[config.mk]
export PLATFORM = asap7
export DESIGN_NAME = fv_ct_add_flat
export DESIGN_NICKNAME = d
export VERILOG_FILES = /design/src/rtl/fv_pkg.sv /design/src/rtl/fv_ct_add_if.sv /design/src/rtl/poly_fifo.sv /design/src/rtl/fv_ct_add.sv /design/src/flat_wrapper.sv
export SDC_FILE = /design/constraint.sdc
export NUM_CORES = 1
export LEC_CHECK = 0
export ABC_AREA = 0
export BUFFER_PORTS_ARGS = -buffer_cell BUFx2_ASAP7_75t_R
export CAP_MARGIN = 20
export CORE_MARGIN = 1
export CORE_UTILIZATION = 40
export CORNER = TC
export DETAILED_ROUTE_END_ITERATION = 6
export HOLD_SLACK_MARGIN = 6.0
export PLACE_DENSITY = 0.58
export SYNTH_ARGS = -nofsm -noshare
export SYNTH_HDL_FRONTEND = slang
export SYNTH_HIERARCHICAL = 1
export SYNTH_MINIMUM_KEEP_SIZE = 0
export SYNTH_SLANG_ARGS = --single-unit
[constraint.sdc]
# times in ps, capacitances in fF
create_clock -name clk -period 535 [get_ports clk]
set_clock_uncertainty 15 [all_clocks]
set_input_delay 26.75 -clock clk [delete_from_list [all_inputs] [get_ports clk]]
set_output_delay 26.75 -clock clk [all_outputs]
set_load 1 [all_outputs]
[src/rtl/fv_pkg.sv]
// Shared types and constants for the FV ciphertext-add stage.
package fv_pkg;

  localparam int unsigned N_DEF     = 16;
  localparam int unsigned QW_DEF    = 64;
  localparam int unsigned EW_DEF    = 8;
  localparam int unsigned DEPTH_DEF = 16;
  localparam int unsigned QW_MAX    = 64;

  typedef enum logic [1:0] {
    ST_RESET     = 2'd0,
    ST_STREAM    = 2'd1,
    ST_LAST_HOLD = 2'd2
  } state_t;

  // Delta = q/t with t = 2, i.e. the top bit of a qw-bit coefficient.
  function automatic logic [QW_MAX-1:0] delta(input int unsigned qw);
    return QW_MAX'(1) << (qw - 1);
  endfunction

  // Sign-extend the low w bits of x to QW_MAX bits.
  function automatic logic [QW_MAX-1:0] sext(input logic [QW_MAX-1:0] x, input int unsigned w);
    int unsigned sh;
    sh = QW_MAX - w;
    return $unsigned($signed(x << sh) >>> sh);
  endfunction

endpackage

[src/rtl/fv_ct_add_if.sv]
// Valid/ready stream with a last tag.
interface axis_if #(parameter int unsigned W = 8);
  logic         vld;
  logic         rdy;
  logic         last;
  logic [W-1:0] data;

  modport in  (input vld, input data, input last, output rdy);
  modport out (output vld, output data, output last, input rdy);
endinterface

[src/rtl/poly_fifo.sv]
// Synchronous FIFO with first-word-fall-through head.
module poly_fifo #(
  parameter int unsigned W     = 65,
  parameter int unsigned DEPTH = 16
) (
  input  logic         clk,
  input  logic         rst,
  input  logic         push,
  input  logic         pop,
  input  logic [W-1:0] din,
  output logic [W-1:0] dout,
  output logic         full,
  output logic         empty
);

  localparam int unsigned AW = $clog2(DEPTH);
  localparam int unsigned PW = AW + 1;

  logic [W-1:0]  mem [DEPTH];
  logic [PW-1:0] wr_ptr;
  logic [PW-1:0] rd_ptr;

  assign empty = (wr_ptr == rd_ptr);
  assign full  = (wr_ptr[AW-1:0] == rd_ptr[AW-1:0]) && (wr_ptr[AW] != rd_ptr[AW]);
  assign dout  = mem[rd_ptr[AW-1:0]];

  always_ff @(posedge clk) begin
    if (push) mem[wr_ptr[AW-1:0]] <= din;
  end

  always_ff @(posedge clk) begin
    if (rst) begin
      wr_ptr <= '0;
      rd_ptr <= '0;
    end else begin
      if (push) wr_ptr <= wr_ptr + PW'(1);
      if (pop)  rd_ptr <= rd_ptr + PW'(1);
    end
  end

endmodule

[src/rtl/fv_ct_add.sv]
// FV ciphertext completion: c[i] = z[i] + e[i] + Delta*m[i] mod 2^QW.
// Product stream z is buffered since its source ignores backpressure.
module fv_ct_add
  import fv_pkg::*;
#(
  parameter int unsigned N     = N_DEF,
  parameter int unsigned QW    = QW_DEF,
  parameter int unsigned EW    = EW_DEF,
  parameter int unsigned DEPTH = DEPTH_DEF
) (
  input  logic clk,
  input  logic s_rst,
  axis_if.in   z,
  axis_if.in   e,
  axis_if.in   m,
  axis_if.out  c,
  output logic err_ovf,
  output logic err_frame
);

  localparam int unsigned   CW    = (N > 1) ? $clog2(N) : 1;
  localparam int unsigned   FW    = QW + 1;
  localparam logic [QW-1:0] DELTA = QW'(delta(QW));

  state_t          state;
  state_t          state_nxt;
  logic [CW-1:0]   cnt;
  logic            cnt_last;
  logic            fire;
  logic            push;
  logic            pop;
  logic            full;
  logic            empty;
  logic            z_drop;
  logic [FW-1:0]   head;
  logic [QW-1:0]   sum;
  logic            c_vld;
  logic            c_last;
  logic [QW-1:0]   c_data;

  poly_fifo #(.W(FW), .DEPTH(DEPTH)) u_fifo (
    .clk  (clk),
    .rst  (s_rst),
    .push (push),
    .pop  (pop),
    .din  ({z.last, z.data}),
    .dout (head),
    .full (full),
    .empty(empty)
  );

  assign cnt_last = (cnt == CW'(N - 1));
  assign sum      = head[QW-1:0] + QW'(sext(QW_MAX'(e.data), EW)) + (m.data ? DELTA : '0);

  assign c.vld  = c_vld;
  assign c.last = c_last;
  assign c.data = c_data;

  always_ff @(posedge clk) begin
    if (s_rst) state <= ST_RESET;
    else       state <= state_nxt;
  end

  always_comb begin
    state_nxt = state;
    case (state)
      ST_RESET:     state_nxt = ST_STREAM;
      ST_STREAM:    if (fire && cnt_last) state_nxt = ST_LAST_HOLD;
      ST_LAST_HOLD: if (c_vld && c.rdy)   state_nxt = ST_STREAM;
      default:      state_nxt = ST_RESET;
    endcase
  end

  // Join of FIFO head, e and m; a pop frees a slot for a same-cycle push.
  always_comb begin
    fire   = 1'b0;
    push   = 1'b0;
    z_drop = 1'b0;
    e.rdy  = 1'b0;
    m.rdy  = 1'b0;
    z.rdy  = 1'b0;
    fire   = (state == ST_STREAM) && !s_rst && !empty && e.vld && m.vld && (!c_vld || c.rdy);
    e.rdy  = fire;
    m.rdy  = fire;
    z.rdy  = (state != ST_RESET) && !s_rst && !full;
    push   = z.vld && (state != ST_RESET) && !s_rst && (!full || fire);
    z_drop = z.vld && (state != ST_RESET) && !s_rst && full && !fire;
  end

  assign pop = fire;

  // Output register, coefficient counter and sticky error flags.
  always_ff @(posedge clk) begin
    if (s_rst) begin
      c_vld     <= 1'b0;
      c_last    <= 1'b0;
      c_data    <= '0;
      cnt       <= '0;
      err_ovf   <= 1'b0;
      err_frame <= 1'b0;
    end else begin
      if (fire) begin
        c_vld  <= 1'b1;
        c_last <= cnt_last;
        c_data <= sum;
        cnt    <= cnt_last ? '0 : cnt + CW'(1);
        if ((head[QW] != cnt_last) || (e.last != cnt_last) || (m.last != cnt_last))
          err_frame <= 1'b1;
      end else if (c_vld && c.rdy) begin
        c_vld  <= 1'b0;
        c_last <= 1'b0;
      end
      if (z_drop) err_ovf <= 1'b1;
    end
  end

endmodule

[src/flat_wrapper.sv]
// flat-port wrapper written by rule: the top's interface ports become plain ports
module fv_ct_add_flat import fv_pkg::*;
#(
  parameter int unsigned N     = N_DEF,
  parameter int unsigned QW    = QW_DEF,
  parameter int unsigned EW    = EW_DEF,
  parameter int unsigned DEPTH = DEPTH_DEF
)
  (clk, s_rst, err_ovf, err_frame, z_vld, z_data, z_last, z_rdy, e_vld, e_data, e_last, e_rdy, m_vld, m_data, m_last, m_rdy, c_vld, c_data, c_last, c_rdy);
  axis_if #(.W(QW)) z_i ();
  axis_if #(.W(EW)) e_i ();
  axis_if #(.W(1)) m_i ();
  axis_if #(.W(QW)) c_i ();
  input  logic clk;
  input  logic s_rst;
  output logic err_ovf;
  output logic err_frame;
  input wire logic [$bits(z_i.vld)-1:0] z_vld;
  input wire logic [$bits(z_i.data)-1:0] z_data;
  input wire logic [$bits(z_i.last)-1:0] z_last;
  output wire logic [$bits(z_i.rdy)-1:0] z_rdy;
  input wire logic [$bits(e_i.vld)-1:0] e_vld;
  input wire logic [$bits(e_i.data)-1:0] e_data;
  input wire logic [$bits(e_i.last)-1:0] e_last;
  output wire logic [$bits(e_i.rdy)-1:0] e_rdy;
  input wire logic [$bits(m_i.vld)-1:0] m_vld;
  input wire logic [$bits(m_i.data)-1:0] m_data;
  input wire logic [$bits(m_i.last)-1:0] m_last;
  output wire logic [$bits(m_i.rdy)-1:0] m_rdy;
  output wire logic [$bits(c_i.vld)-1:0] c_vld;
  output wire logic [$bits(c_i.data)-1:0] c_data;
  output wire logic [$bits(c_i.last)-1:0] c_last;
  input wire logic [$bits(c_i.rdy)-1:0] c_rdy;
  assign z_i.vld = z_vld;
  assign z_i.data = z_data;
  assign z_i.last = z_last;
  assign z_rdy = z_i.rdy;
  assign e_i.vld = e_vld;
  assign e_i.data = e_data;
  assign e_i.last = e_last;
  assign e_rdy = e_i.rdy;
  assign m_i.vld = m_vld;
  assign m_i.data = m_data;
  assign m_i.last = m_last;
  assign m_rdy = m_i.rdy;
  assign c_vld = c_i.vld;
  assign c_data = c_i.data;
  assign c_last = c_i.last;
  assign c_i.rdy = c_rdy;
  fv_ct_add #(.N(N), .QW(QW), .EW(EW), .DEPTH(DEPTH)) u_core (.clk(clk), .s_rst(s_rst), .z(z_i), .e(e_i), .m(m_i), .c(c_i), .err_ovf(err_ovf), .err_frame(err_frame));
endmodule
==> results of run 1 <==
report_power, final:
| group | switching (W) | leakage [nW] | internal, W |
|---|---|---|---|
| registers | 0.0000770 | 243 | 0.00266 |
| logic | 0.000628 | 745 | 0.000756 |
| clock network | 0.000987 | 59.3 | 0.00146 |
| total | 0.00169 | 1050 | 0.00487 |
cell type report:
| class | instances | area, um^2 |
|---|---|---|
| well taps | 426 | 12.42 |
| repair buffers | 1239 | 122.3 |
| clock buffers | 99 | 34.26 |
| fillers | 10480 | 1134 |
| multi-input cells | 4386 | 441.8 |
| inverters | 693 | 30.65 |
| clock inverters | 25 | 4.870 |
| flip-flops and latches | 1128 | 329.0 |
Yosys cell counts, types with 82 or more instances:
cell | instances | area share, %
NOR2x1 | 754 | 7.8
AND4x1 | 116 | 1.4
NAND2x1 | 791 | 8.2
BUFx3 | 94 | 0.97
XNOR2x2 | 83 | 1.6
OA33x2 | 137 | 2.4
INVx1 | 689 | 3.6
AND2x2 | 157 | 1.6
AO21x1 | 947 | 9.8
BUFx2 | 493 | 4.2
OA211x2 | 566 | 7.8
AND3x1 | 124 | 1.3
OA21x2 | 262 | 3.2
OR3x1 | 82 | 0.85
DFFHQNx1 | 1128 | 39
kinds of logic after synthesis:
kind of cell	share of synthesized area (%)
compound gates	26.57
xor+xnor	1.846
fa+ha+maj	0.05511
buf+inv	9.459
flops	38.86
simple gates	23.21
sequential cells by signal, indices dropped and copies added (netlist names), named ones only:
name and cells:
u_core/cnt 4, u_core/err_frame 1, u_core/u_fifo/wr_ptr 5, u_core/u_fifo/mem 1040, u_core/state 2, u_core/c.data 64, u_core/c.last 1, u_core/u_fifo/rd_ptr 5
u_core/err_ovf 1, u_core/c.vld 1
timing repair:
| action | CTS | global route |
|---|---|---|
| hold endpoints to repair | 1078 | 0 |
| gates resized for setup | 177 | 84 |
| hold buffers | 354 | 0 |
| setup endpoints to repair | 55 | 82 |
| setup buffers | 30 | 30 |
| cloned | 16 | 9 |
| pin swaps | 68 | 48 |
metrics by stage:
step                      util [%]  power, W  hold WS [ps]  cell area [um^2]
after floorplan                  -  0.003719         6.459             850.1
after global placement       42.16  0.004082         38.74             889.2
final                        46.24  0.006567         27.03             975.3
after CTS                    45.89  0.006552         6.415             968.1
after detailed placement     42.16  0.004086         38.75             889.2
after global routing         46.24  0.006708         16.82             975.3
metal layers:
metal	vias up	part of all wire (%)	GRT usage, %
M7	-	0	0
M3	3473	47	22.01
M6	0	0	0
M2	35780	43	28.96
M1	24560	-	-
M4	241	8.7	2.000
M5	0	1.5	1.508
critical path: stages, from the launching register on:
cell and delay [ps]:
DFFHQNx3 76, BUFx12f 26, BUFx12f 32, BUFx12f 20, BUFx6f 19, OA211x2 31, OA33x2 42, AND2x4 26
OR4x1 42, OR3x1 42, AOI22x1 28, AND4x1 38, OA21x2 34, OA31x2 34, BUFx3 18, NOR3x1 13
OA31x2 26
final timing paths:
kind	start	to	slack [ps]	cells after the start
worst max-delay path	flop	u_core/c.data[46]	-68	16
worst min-delay path	z_data[28]	u_core/u_fifo/mem[13][28]	27	6
worst max register to register	flop	u_core/c.data[46]	-68	16
worst min register to register	u_core/c.data[33]	u_core/c.data[33]	50	2
==> summary.txt, run 1 <==
Power
  • Peak VDD IR: 3.071 mV
  • Pwr Density: 6733 mW/mm^2
  • Leak: 1047 nW

Route
  • Wire per inst: 2.821 um
  • DRC: 0
  • M2 WL: 9722 um
  • WL M3: 10,530 um
  • Via count: 64,050
  • Final WL: 22,560 um
  • M4 WL: 1960 um
  • Count of TritonRoute iterations in the first routing pass: 6
  • Via density: 8.011
  • Initial DRC count: 1,776
  • ANT nets after route: 0

Floorplanning
  • Die height: 48.00 um
  • Initial Util: 40.13%
  • Core Area: 0.002109 mm^2
  • Die width: 48.00 um
  • Die area: 0.002304 mm^2
  • Row count: 170
  • # IOs: 153

Outcome
  • Violated checks: max-slew violations, negative setup slack
  • Outcome: finished, violations left

Setup path
  • Critical path class: reg -> reg
  • Critical Path End Type: flop
  • CP Data Arrival Time: 675 ps
  • Max Fanout on Critical Path: 9
  • CP Launch Type: flop
  • CP required: 607 ps

GRT
  • Largest net degree at the start of global routing: 98
  • Vias in the first global route: 54,660
  • Gr ovfl total: 0
  • First-pass GRT wire length: 32,590 um
  • Gr usage total: 11.19%

Place
  • Final RePlAce weighted congestion: 0.5962
  • Dpl cells: 7,434
  • Dpl ws: -74.78 ps
  • Dpl hpwl: 14,670 um
  • IO buf count: 152

Final layout
  • Post-route insts no fill: 7,996
  • Nets: 7,599
  • Inserted Diodes: 0
  • Ratio of cells with drive above 1 in the final layout: 35.79%
  • Area grow syn2layout: 15.21%
  • Commonest non-fill, non-tap cells in the layout: DFFHQNx1, AO21x1, NAND2x1
  • Most common cell after layout, fill and taps aside: DFFHQNx1

Clocking
  • Clock Pin Slew Worst Setup and Hold Paths: 17 ps
  • Clk Latency, worst-skew pair: 100 ps
  • CTS tree: done
  • Total clock sinks: 1,128
  • H-tree depth: 3
  • TritonCTS buffer count: 68
  • Clock root cell: BUFx16f
  • Max Buffers Root-to-Sink: 3

Flow run
  • Total of max-cap violations: 0

Timing
  • Slew @ Worst Pin: 325.8 ps
  • Setup ws final: -68.13 ps
  • Setup violators final: 55
  • Max frequency: 1658 MHz
  • Fin. Hold Viols: 0
  • Fin crit period: 603.1 ps
  • Period utilisation layout: 112.7%
  • Fin. max-slew vios: 17
  • RSZ-0062 raised after global routing: true
  • Rel. slew slack: -1.808%
  • Total Neg Setup Slack: -2552 ps

Logic synthesis
  • Ys Warns: 34
  • Distinct cells, synth: 54
  • Syn Area/Cell: 0.1240 um^2
  • Post-synthesis net count: 6,910
  • Ys flop type: DFFHQNx1
  • Mapped Cells: 6,827
  • Synth async-reset ratio: 0%
  • Yosys reg bits: 1,128
  • Synthesized area: 846.5 um^2
  • Sequential share of the synthesized area: 38.86%

Worst hold path
  • Hold Path Class: in -> reg
Note: power is estimated with default switching activity, not from simulation.
==> run 2: changes to the inputs <==
--- a/config.mk
+++ b/config.mk
@@ -6,6 +6,7 @@
 export NUM_CORES = 1
 export LEC_CHECK = 0
 export ABC_AREA = 0
+export ABC_CLOCK_PERIOD_IN_PS = 730
 export BUFFER_PORTS_ARGS = -buffer_cell BUFx2_ASAP7_75t_R
 export CAP_MARGIN = 20
 export CORE_MARGIN = 1
@@ -13,7 +14,7 @@
 export CORNER = TC
 export DETAILED_ROUTE_END_ITERATION = 6
 export HOLD_SLACK_MARGIN = 6.0
-export PLACE_DENSITY = 0.58
+export PLACE_DENSITY = 0.56
 export SYNTH_ARGS = -nofsm -noshare
 export SYNTH_HDL_FRONTEND = slang
 export SYNTH_HIERARCHICAL = 1
==> constraint.sdc (replaced) <==
# times in ps, capacitances in fF
create_clock -name clk -period 730 [get_ports clk]
set_clock_uncertainty 15 [all_clocks]
set_input_delay 36.5 -clock clk [delete_from_list [all_inputs] [get_ports clk]]
set_output_delay 36.5 -clock clk [all_outputs]
set_load 1 [all_outputs]
==> summary.txt, run 2 (synthesized netlist as in run 1, its figures left out) <==
Timing
  • Setup ws final: 34.79 ps (+102.9 ps)
  • Total Neg Setup Slack: 0 ps (+2552 ps)
  • Final hold slack: 25.73 ps (-1.302 ps)
  • Fin crit period: 695.2 ps (+92.08 ps)
  • Period utilisation layout: 95.23% (-18 points)
  • Fin. max-slew vios: 0 (-17)
  • RSZ-0062 raised after global routing: false
  • Slew @ Worst Pin: 279.6 ps (-46.18 ps)
  • Max frequency: 1438 MHz (-13%)
  • Setup violators final: 0 (-100%)
  • Rel. slew slack: 12.62% (+14 points)
  • Fin. Hold Viols: 0 (unchanged)

Clocking
  • Clock root cell: BUFx16f
  • Clock Pin Slew Worst Setup and Hold Paths: 17 ps (about the same)
  • Clk Latency, worst-skew pair: 98 ps (-2 ps)
  • TritonCTS buffer count: 67 (-1.5%)
  • H-tree depth: 3 (unchanged)
  • Total clock sinks: 1,128 (unchanged)
  • Post-CTS sizing: 0 (-100%)
  • Post-CTS Setup Bufs: 0 (-100%)
  • Max Buffers Root-to-Sink: 3 (unchanged)
  • CTS tree: done
  • # hold bufs at CTS: 309 (-13%)

Place
  • Dpl hpwl: 13,090 um (-11%)
  • IO buf count: 152 (unchanged)
  • Cell Area, Placed: 837.8 um^2 (-5.8%)
  • Final RePlAce weighted congestion: 0.5938 (-0.40%)
  • Dpl ws: 78.27 ps (+153.1 ps)

GRT
  • Largest net degree at the start of global routing: 113 (+15%)
  • Gr ovfl total: 0 (unchanged)
  • First-pass GRT wire length: 30,930 um (-5.1%)
  • Gr usage total: 10.58% (-0.60 points)
  • Vias in the first global route: 52,190 (-4.5%)

Floorplanning
  • # IOs: 153 (unchanged)
  • Row count: 170 (unchanged)
  • Die width: 48.00 um (unchanged)
  • Core Area: 0.002109 mm^2 (unchanged)
  • Die height: 48.00 um (unchanged)
  • Die area: 0.002304 mm^2 (unchanged)
  • Initial Util: 40.13% (unchanged)

Worst hold path
  • Hold Path Class: in -> reg

Setup path
  • CP required: 800 ps (+192 ps)
  • Critical path class: reg -> reg
  • CP Launch Type: flop
  • Critical Path End Type: flop
  • Max Fanout on Critical Path: 112 (+103)
  • CP Data Arrival Time: 765 ps (+90 ps)

Final layout
  • Commonest non-fill, non-tap cells in the layout: DFFHQNx1, AO21x1, NAND2x1
  • Design area: 896.6 um^2 (-8.1%)
  • Nets: 6,956 (-8.5%)
  • Most common cell after layout, fill and taps aside: DFFHQNx1
  • Area grow syn2layout: 5.920%
  • Layout Utilization: 42.51% (-3.7 points)
  • Inserted Diodes: 0 (unchanged)
  • Max reg flops: 1,040 (unchanged)
  • Ratio of cells with drive above 1 in the final layout: 29.18% (-6.6 points)

Route
  • Via count: 60,330 (-5.8%)
  • Initial DRC count: 1,821 (+2.5%)
  • M2 WL: 9335 um (-4.0%)
  • ANT nets after route: 0 (unchanged)
  • Wire per inst: 2.881 um (+2.1%)
  • WL M3: 9869 um (-6.3%)
  • Final WL: 21,170 um (-6.1%)
  • M4 WL: 1696 um (-13%)
  • Count of TritonRoute iterations in the first routing pass: 5 (-1)
  • Via density: 8.210 (+2.5%)
  • DRC: 0 (unchanged)

Power
  • Pwr Density: 5091 mW/mm^2 (-24%)
  • Leak: 887.0 nW (-15%)
  • Peak VDD IR: 2.249 mV (-27%)

Outcome
  • Outcome: finished, final reports clean

Flow run
  • Total of max-cap violations: 0 (unchanged)
run 2: cell types whose count changed in the layout (fill, tap and decap cells not counted), moves of 6 or more:
cell | before | now
BUFx3 | 499 | 69
BUFx6f | 150 | 58
BUFx12f | 49 | 0
AND2x2 | 109 | 157
AND2x4 | 48 | 0
BUFx2 | 514 | 472
NAND2x1 | 777 | 791
NAND2x2 | 14 | 0
AO21x1 | 937 | 947
AO21x2 | 11 | 1
BUFx10 | 21 | 11
BUFx4f | 23 | 13
INVx1 | 680 | 686
run 2: cell type report:
type	instances	area (um^2)
multi-input cells	4385	437.5
repair buffers	598	50.84
fillers	10430	1213
well taps	426	12.42
flip-flops and latches	1128	329.0
inverters	693	30.55
clock buffers	103	34.89
clock inverters	15	1.400
run 2: worst paths after layout:
path | to | startpoint | slack [ps] | depth (start not counted)
min | u_core/u_fifo/mem[10][45] | z_data[45] | 26 | 5
max reg2reg | u_core/c.data[50] | flop | 35 | 13
max | u_core/c.data[50] | flop | 35 | 13
min reg2reg | u_core/u_fifo/mem[6][59] | u_core/u_fifo/mem[6][59] | 50 | 2
run 2: layer usage:
metal | vias to the layer above | GRT usage [%] | share of wire (%)
M5 | 0 | 1.294 | 1.3
M6 | 0 | 0 | 0
M2 | 33890 | 27.11 | 44
M4 | 189 | 2.257 | 8.0
M7 | - | 0 | 0
M1 | 23270 | - | -
M3 | 2975 | 20.89 | 47
run 2: critical path, cell delays in order, from the launching register on:
cell and delay [ps]:
DFFHQNx3 78, BUFx6f 33, BUFx24 44, OA211x2 69, OA33x2 40, AND2x2 37, OR4x1 54, OR3x1 41
AO22x1 34, OR3x1 30, AO21x1 44, AO211x2 33, AO221x1 28, OA211x2 36
run 2: report_power, final:
part	switching, W	leakage [nW]	internal [W]	total [W]
combinational	0.000417	587	0.000394	0.000811
sequential	0.0000554	243	0.00195	0.00200
clock	0.000681	57.3	0.00107	0.00175
total	0.00115	887	0.00341	0.00456
run 2: per-stage QoR:
stage                     instances  power [W]
final                          7348   0.004564
after detailed placement       6921   0.002836
after floorplan                6827   0.002725
after global routing           7348   0.004665
after global placement         6921   0.002835
after CTS                      7348   0.004576
